--- src/rtl/sram_arbiter_if.sv ---
// Signal bundle between two requesters, the SRAM arbiter and SRAM_Controller.
// The arbiter uses the slave view; the requesters and the controller use the master view.
interface sram_arbiter_if;
  logic        M0_req;
  logic [17:0] M0_address;
  logic        M0_we_n;
  logic [15:0] M0_write_data;
  logic        M0_grant;
  logic [15:0] M0_read_data;
  logic        M0_read_valid;

  logic        M1_req;
  logic [17:0] M1_address;
  logic        M1_we_n;
  logic [15:0] M1_write_data;
  logic        M1_grant;
  logic [15:0] M1_read_data;
  logic        M1_read_valid;

  logic        SRAM_ready;
  logic [17:0] SRAM_address;
  logic [15:0] SRAM_write_data;
  logic        SRAM_we_n;
  logic [15:0] SRAM_read_data;

  modport slave (
    input  M0_req, M0_address, M0_we_n, M0_write_data,
    output M0_grant, M0_read_data, M0_read_valid,
    input  M1_req, M1_address, M1_we_n, M1_write_data,
    output M1_grant, M1_read_data, M1_read_valid,
    input  SRAM_ready, SRAM_read_data,
    output SRAM_address, SRAM_write_data, SRAM_we_n
  );

  modport master (
    output M0_req, M0_address, M0_we_n, M0_write_data,
    input  M0_grant, M0_read_data, M0_read_valid,
    output M1_req, M1_address, M1_we_n, M1_write_data,
    input  M1_grant, M1_read_data, M1_read_valid,
    output SRAM_ready, SRAM_read_data,
    input  SRAM_address, SRAM_write_data, SRAM_we_n
  );
endinterface

--- src/rtl/sram_arbiter.sv ---
// Two-master round-robin arbiter for the single SRAM_Controller port, with bounded burst hold
// and a read-tag pipeline that routes returning read data to the requester that issued it.
module sram_arbiter #(
  parameter int READ_LATENCY = 3,
  parameter int MAX_BURST    = 4
) (
  input  logic          Clock,
  input  logic          Resetn,
  sram_arbiter_if.slave bus
);
  localparam int NUM_M = 2;
  localparam int AW    = 18;
  localparam int DW    = 16;
  localparam logic [3:0] BURST_MAX = 4'(MAX_BURST);

  typedef enum logic { OWN_M0 = 1'b0, OWN_M1 = 1'b1 } owner_e;

  typedef struct packed {
    logic [AW-1:0] addr;
    logic          we_n;
    logic [DW-1:0] wdata;
  } req_t;

  typedef struct packed {
    logic   vld;
    owner_e owner;
  } tag_t;

  logic   [NUM_M-1:0] req;
  req_t   [NUM_M-1:0] m_req;
  logic   [NUM_M-1:0] gnt;
  logic               any_gnt;
  owner_e             gnt_owner;
  owner_e             contend_pick;
  req_t               sel;

  owner_e             last_owner_d, last_owner_q;
  logic   [3:0]       burst_cnt_d, burst_cnt_q;
  logic   [AW-1:0]    sram_addr_d, sram_addr_q;
  logic   [DW-1:0]    sram_wdata_d, sram_wdata_q;
  logic               sram_we_n_d, sram_we_n_q;
  tag_t   [READ_LATENCY-1:0] tag_d, tag_q;
  logic   [NUM_M-1:0] rv_d, rv_q;

  assign req[0]   = bus.M0_req;
  assign req[1]   = bus.M1_req;
  assign m_req[0] = {bus.M0_address, bus.M0_we_n, bus.M0_write_data};
  assign m_req[1] = {bus.M1_address, bus.M1_we_n, bus.M1_write_data};

  // Under contention the current owner keeps the port until its burst budget is spent.
  assign contend_pick = (burst_cnt_q < BURST_MAX) ? last_owner_q : owner_e'(~last_owner_q);

  always_comb begin
    gnt = '0;
    if (Resetn && bus.SRAM_ready) begin
      case (req)
        2'b01:   gnt = 2'b01;
        2'b10:   gnt = 2'b10;
        2'b11:   gnt = (contend_pick == OWN_M1) ? 2'b10 : 2'b01;
        default: gnt = '0;
      endcase
    end
  end

  assign any_gnt   = |gnt;
  assign gnt_owner = gnt[1] ? OWN_M1 : OWN_M0;
  assign sel       = gnt[1] ? m_req[1] : m_req[0];

  // Burst bookkeeping freezes while the controller is not ready.
  always_comb begin
    last_owner_d = last_owner_q;
    burst_cnt_d  = burst_cnt_q;
    if (bus.SRAM_ready) begin
      if (req == '0) begin
        burst_cnt_d = '0;
      end else if (any_gnt) begin
        if (gnt_owner == last_owner_q) begin
          if (burst_cnt_q != BURST_MAX) burst_cnt_d = burst_cnt_q + 4'd1;
        end else begin
          last_owner_d = gnt_owner;
          burst_cnt_d  = 4'd1;
        end
      end
    end
  end

  always_comb begin
    sram_addr_d  = sram_addr_q;
    sram_wdata_d = sram_wdata_q;
    sram_we_n_d  = 1'b1;
    if (any_gnt) begin
      sram_addr_d  = sel.addr;
      sram_wdata_d = sel.wdata;
      sram_we_n_d  = sel.we_n;
    end
  end

  // Tag pipeline shifts every cycle, ready or not, so in-flight reads always drain.
  always_comb begin
    tag_d[0].vld   = any_gnt & sel.we_n;
    tag_d[0].owner = gnt_owner;
    for (int i = 1; i < READ_LATENCY; i++) tag_d[i] = tag_q[i-1];
  end

  for (genvar m = 0; m < NUM_M; m++) begin : g_rv
    assign rv_d[m] = tag_q[READ_LATENCY-1].vld &&
                     (logic'(tag_q[READ_LATENCY-1].owner) == 1'(m));
  end

  always_ff @(posedge Clock or negedge Resetn) begin
    if (!Resetn) begin
      last_owner_q <= OWN_M0;
      burst_cnt_q  <= '0;
      sram_addr_q  <= '0;
      sram_wdata_q <= '0;
      sram_we_n_q  <= 1'b1;
      tag_q        <= '0;
      rv_q         <= '0;
    end else begin
      last_owner_q <= last_owner_d;
      burst_cnt_q  <= burst_cnt_d;
      sram_addr_q  <= sram_addr_d;
      sram_wdata_q <= sram_wdata_d;
      sram_we_n_q  <= sram_we_n_d;
      tag_q        <= tag_d;
      rv_q         <= rv_d;
    end
  end

  assign bus.M0_grant        = gnt[0];
  assign bus.M1_grant        = gnt[1];
  assign bus.M0_read_data    = bus.SRAM_read_data;
  assign bus.M1_read_data    = bus.SRAM_read_data;
  assign bus.M0_read_valid   = rv_q[0];
  assign bus.M1_read_valid   = rv_q[1];
  assign bus.SRAM_address    = sram_addr_q;
  assign bus.SRAM_write_data = sram_wdata_q;
  assign bus.SRAM_we_n       = sram_we_n_q;

  a_rv_onehot:  assert property (@(posedge Clock) disable iff (!Resetn) !(rv_q[0] && rv_q[1]));
  a_gnt_onehot: assert property (@(posedge Clock) disable iff (!Resetn) !(gnt[0] && gnt[1]));
endmodule

--- src/flat_wrapper.sv ---
// flat-port wrapper written by rule: the top's interface ports become plain ports
module sram_arbiter_flat 
#(
  parameter int READ_LATENCY = 3,
  parameter int MAX_BURST    = 4
)
  (Clock, Resetn, bus_M0_req, bus_M0_address, bus_M0_we_n, bus_M0_write_data, bus_M0_grant, bus_M0_read_data, bus_M0_read_valid, bus_M1_req, bus_M1_address, bus_M1_we_n, bus_M1_write_data, bus_M1_grant, bus_M1_read_data, bus_M1_read_valid, bus_SRAM_ready, bus_SRAM_read_data, bus_SRAM_address, bus_SRAM_write_data, bus_SRAM_we_n);
  sram_arbiter_if bus_i ();
  input  logic Clock;
  input  logic Resetn;
  input wire logic [$bits(bus_i.M0_req)-1:0] bus_M0_req;
  input wire logic [$bits(bus_i.M0_address)-1:0] bus_M0_address;
  input wire logic [$bits(bus_i.M0_we_n)-1:0] bus_M0_we_n;
  input wire logic [$bits(bus_i.M0_write_data)-1:0] bus_M0_write_data;
  output wire logic [$bits(bus_i.M0_grant)-1:0] bus_M0_grant;
  output wire logic [$bits(bus_i.M0_read_data)-1:0] bus_M0_read_data;
  output wire logic [$bits(bus_i.M0_read_valid)-1:0] bus_M0_read_valid;
  input wire logic [$bits(bus_i.M1_req)-1:0] bus_M1_req;
  input wire logic [$bits(bus_i.M1_address)-1:0] bus_M1_address;
  input wire logic [$bits(bus_i.M1_we_n)-1:0] bus_M1_we_n;
  input wire logic [$bits(bus_i.M1_write_data)-1:0] bus_M1_write_data;
  output wire logic [$bits(bus_i.M1_grant)-1:0] bus_M1_grant;
  output wire logic [$bits(bus_i.M1_read_data)-1:0] bus_M1_read_data;
  output wire logic [$bits(bus_i.M1_read_valid)-1:0] bus_M1_read_valid;
  input wire logic [$bits(bus_i.SRAM_ready)-1:0] bus_SRAM_ready;
  input wire logic [$bits(bus_i.SRAM_read_data)-1:0] bus_SRAM_read_data;
  output wire logic [$bits(bus_i.SRAM_address)-1:0] bus_SRAM_address;
  output wire logic [$bits(bus_i.SRAM_write_data)-1:0] bus_SRAM_write_data;
  output wire logic [$bits(bus_i.SRAM_we_n)-1:0] bus_SRAM_we_n;
  assign bus_i.M0_req = bus_M0_req;
  assign bus_i.M0_address = bus_M0_address;
  assign bus_i.M0_we_n = bus_M0_we_n;
  assign bus_i.M0_write_data = bus_M0_write_data;
  assign bus_M0_grant = bus_i.M0_grant;
  assign bus_M0_read_data = bus_i.M0_read_data;
  assign bus_M0_read_valid = bus_i.M0_read_valid;
  assign bus_i.M1_req = bus_M1_req;
  assign bus_i.M1_address = bus_M1_address;
  assign bus_i.M1_we_n = bus_M1_we_n;
  assign bus_i.M1_write_data = bus_M1_write_data;
  assign bus_M1_grant = bus_i.M1_grant;
  assign bus_M1_read_data = bus_i.M1_read_data;
  assign bus_M1_read_valid = bus_i.M1_read_valid;
  assign bus_i.SRAM_ready = bus_SRAM_ready;
  assign bus_i.SRAM_read_data = bus_SRAM_read_data;
  assign bus_SRAM_address = bus_i.SRAM_address;
  assign bus_SRAM_write_data = bus_i.SRAM_write_data;
  assign bus_SRAM_we_n = bus_i.SRAM_we_n;
  sram_arbiter #(.READ_LATENCY(READ_LATENCY), .MAX_BURST(MAX_BURST)) u_core (.Clock(Clock), .Resetn(Resetn), .bus(bus_i));
endmodule
--- config.mk ---
export PLATFORM = ihp-sg13g2
export DESIGN_NAME = sram_arbiter_flat
export DESIGN_NICKNAME = d
export VERILOG_FILES = /design/src/rtl/sram_arbiter_if.sv /design/src/rtl/sram_arbiter.sv /design/src/flat_wrapper.sv
export SDC_FILE = /design/constraint.sdc
export NUM_CORES = 1
export LEC_CHECK = 0
export BUFFER_PORTS_ARGS = -buffer_cell sg13g2_buf_4
export CAP_MARGIN = 20
export CORE_ASPECT_RATIO = 0.9
export CORE_MARGIN = 17
export CORE_UTILIZATION = 50
export CTS_BUF_LIST = sg13g2_buf_4 sg13g2_buf_8 sg13g2_buf_16
export CTS_CLUSTER_DIAMETER = 200
export DETAILED_ROUTE_END_ITERATION = 16
export GPL_TIMING_DRIVEN = 0
export PLACE_DENSITY = 0.93
export REMOVE_ABC_BUFFERS = 1
export SLEW_MARGIN = 40
export SYNTH_ARGS = -nofsm -noshare
export SYNTH_HDL_FRONTEND = slang
export SYNTH_SLANG_ARGS = --single-unit
--- constraint.sdc ---
create_clock -name Clock -period 2.6 [get_ports Clock]
set_clock_uncertainty 0.1 [all_clocks]
set_input_delay 0.52 -clock Clock [delete_from_list [all_inputs] [get_ports Clock]]
set_output_delay 0.52 -clock Clock [all_outputs]
set_load 0.02 [all_outputs]
==> metrics.cfg <==
[final_layout]
drive_gt1_share_pct = 26.1
multi_input_comb_area_sq_mm = 0.00203
fin_area_sq_mm = 0.00674
antennaDiodeCount = 0
seqCellArea_sq_mm = 0.00235
finalNonFillerCells = 487
area_growth_pct = 26.9
fillerInstances = 510
fin_nets = 580

[detailed_routing]
vias = 2980
wl_metal3_microns = 6340
via_per_inst = 6.12
drc = 0
route.metal4.wl_microns = 515
highest_layer = Metal4
drt_wl_total_microns = 14200
postRouteAntennaNets = 0
firstDrtPassIters = 4
drt_iter0_drc = 216
avgRoutedWirePerCell_microns = 29.1
wl_metal2_microns = 7320

[sta]
fmax_mhz = 442
slew_headroom_pct = 90.3
drv_fanout = 0
drv_slew = 0
rsz0062_at_grt = no
hold_ws_ns = 0.0916
fin_tns_setup_ns = 0
setup_slack_ns = 0.336
final_hold_viol_count = 0
setup_viol = 0
period_share_pct = 87.1
tightestPinTransition_ns = 0.244
min_period_ns = 2.26

[synthesis]
yosysMostFrequentCell = nand3_1
ys_dominant_reg_cell = dfrbpq_1
synthTopCellsByArea = dfrbpq_1, nand3_1, o21ai_1
ys_seq_area_share_pct = 44.3
synthCells = 376
synth_top_area_cell = dfrbpq_1
synth_top_area_share_pct = 44.3
ys_types = 26
synth_common_cells = nand3_1, dfrbpq_1, inv_1, nand2_1, o21ai_1
yosys_warnings = 1
syn_area_sq_mm = 0.00531
syn_avg_cell_area_sq_um = 14.1
ys_ff_latch = 48

[grt]
grt_pass1_wl_microns = 21500
grt_pass1_vias = 2988
grt_max_degree = 9
grtUsageTotal_pct = 10.2
overflow = 0
antenna_found_initial = 0

[setup_path]
required_ns = 1.98
critPathTopFamily = buffers and inverters
crit_buf_inv = 6
cp_slowest_cell = buf_1
crit_path_start_kind = primary input
crit_arrival_ns = 1.64
worst_setup_path_end_kind = output port
path_cells = buf_4 -> buf_4 -> buf_2 -> nand3_1 -> buf_1 -> buf_1 -> nor2_1 -> buf_4
worst-path-max-fanout = 8
slowest_delay_ns = 0.18
worstSetupPathType = in -> out
cp_common_cell = buf_4

[flow_run]
drv_cap = 0

[clock_network]
cts_tree = done
clkSinkCount = 48
clk_latency_ns = 0.23
numCtsBuffers = 9
cts_max_level = 3
clock_path_buffers = 2
holdBufCountCts = 0
cts.clk_slew.worst_paths_ns = 0.05
clock-root-buffer = buf_4

[die]
nWellTaps = 0
initial_core_util_pct = 52.0
die_h_microns = 132
coreArea_sq_mm = 0.0102
rows = 25
die_w_microns = 143
dieArea_sq_mm = 0.0188
ios = 162

[power]
irDropWorstVdd_mv = 3.00
p_leak_nw = 268
pwr_density_cell_mw_per_mm2 = 329

[place]
dp_slack_ns = -0.266
placed_cell_area_sq_mm = 0.00662
port_buffers = 113
dp_cells = 480
gp_congestion = 0.541
dp_hpwl_microns = 11400

[worst_hold_path]
min_path_type = reg -> reg

[outcome]
status = finished, final reports clean

worst paths after layout:
path | cells past startpoint | startpoint | slack [ns] | endpoint
max in group asynchronous | 3 | Resetn | 1.43 | u_core.rv_q[0]
hold / removal | 0 | u_core.tag_d[4] | 0.09 | u_core.tag_q[4]
setup / recovery | 8 | Resetn | 0.34 | bus_M1_grant
hold reg to reg | 0 | u_core.tag_d[4] | 0.09 | u_core.tag_q[4]
min in group asynchronous | 1 | Resetn | 0.41 | u_core.bus.SRAM_address[9]
setup reg to reg | 8 | u_core.last_owner_q | 1.09 | u_core.bus.SRAM_write_data[1]
logic make-up after synthesis:
| logic type | after synthesis | share of synthesized area (%) |
|---|---|---|
| compound gates | 50 | 8.68 |
| xor+xnor | 1 | 0.273 |
| buf+inv | 101 | 17.6 |
| flops | 48 | 44.3 |
| mux | 2 | 0.717 |
| simple gates | 174 | 28.5 |
report_power, final:
part	switching [mW]	total (mW)	internal (mW)
Clock	0.160	0.288	0.127
Combinational	0.375	0.667	0.292
Sequential	0.0677	1.26	1.20
Total	0.603	2.22	1.62
layer usage:
metal	GRT usage, %	vias to the layer above
Metal1	-	1483
Metal2	25.7	1382
Metal3	15.8	115
Metal4	0.144	0
Metal5	0	-
through the flow:
step | power (mW) | utilization [%]
floorplan | 1.56 | -
global placement | 1.86 | 61.0
detailed placement | 1.94 | 64.8
CTS | 2.23 | 66.1
global route | 2.32 | 66.0
finish | 2.22 | 66.0
layout make-up:
type	count	area share, %
Sequential cell	48	34.9
Multi-Input combinational cell	227	30.1
Timing Repair Buffer	164	30.0
Inverter	39	3.15
Clock buffer	9	1.94
timing repair:
action / CTS / global route
gates resized for setup: 2 / 1
setup endpoints to repair: 10 / 16
setup buffers: 0 / 0
layout by cell type, fill, tap and decap left out, types with 2 or more instances in the layout:
master	Yosys	layout
nand2b_1	3	3
nor2b_1	3	3
nand3_1	72	72
o21ai_1	39	39
nor3_1	34	34
buf_4	6	123
and2_1	4	4
nor2_1	11	11
dfrbpq_1	48	48
inv_1	39	39
nor4_1	2	2
and3_1	2	2
buf_1	35	49
nand2_1	39	39
a21oi_1	9	9
flip-flops by register name, indices dropped and copies added, names as in the netlist:
signal,flops
u_core.bus.SRAM_address,18
u_core.bus.SRAM_write_data,16
u_core.burst_cnt_q,4
u_core.tag_d,4
u_core.rv_q,2
u_core.tag_q,2
u_core.bus.SRAM_we_n,1
u_core.last_owner_q,1
worst register-to-register path, stage by stage (launching register included):
cell and delay, ns:
dfrbpq_1 0.18, buf_1 0.16, nand2b_1 0.11, mux2_1 0.09, buf_1 0.12, buf_1 0.21, buf_1 0.24, nand3_1 0.13
nand3_1 0.06
(Power assumes the default switching activity.)
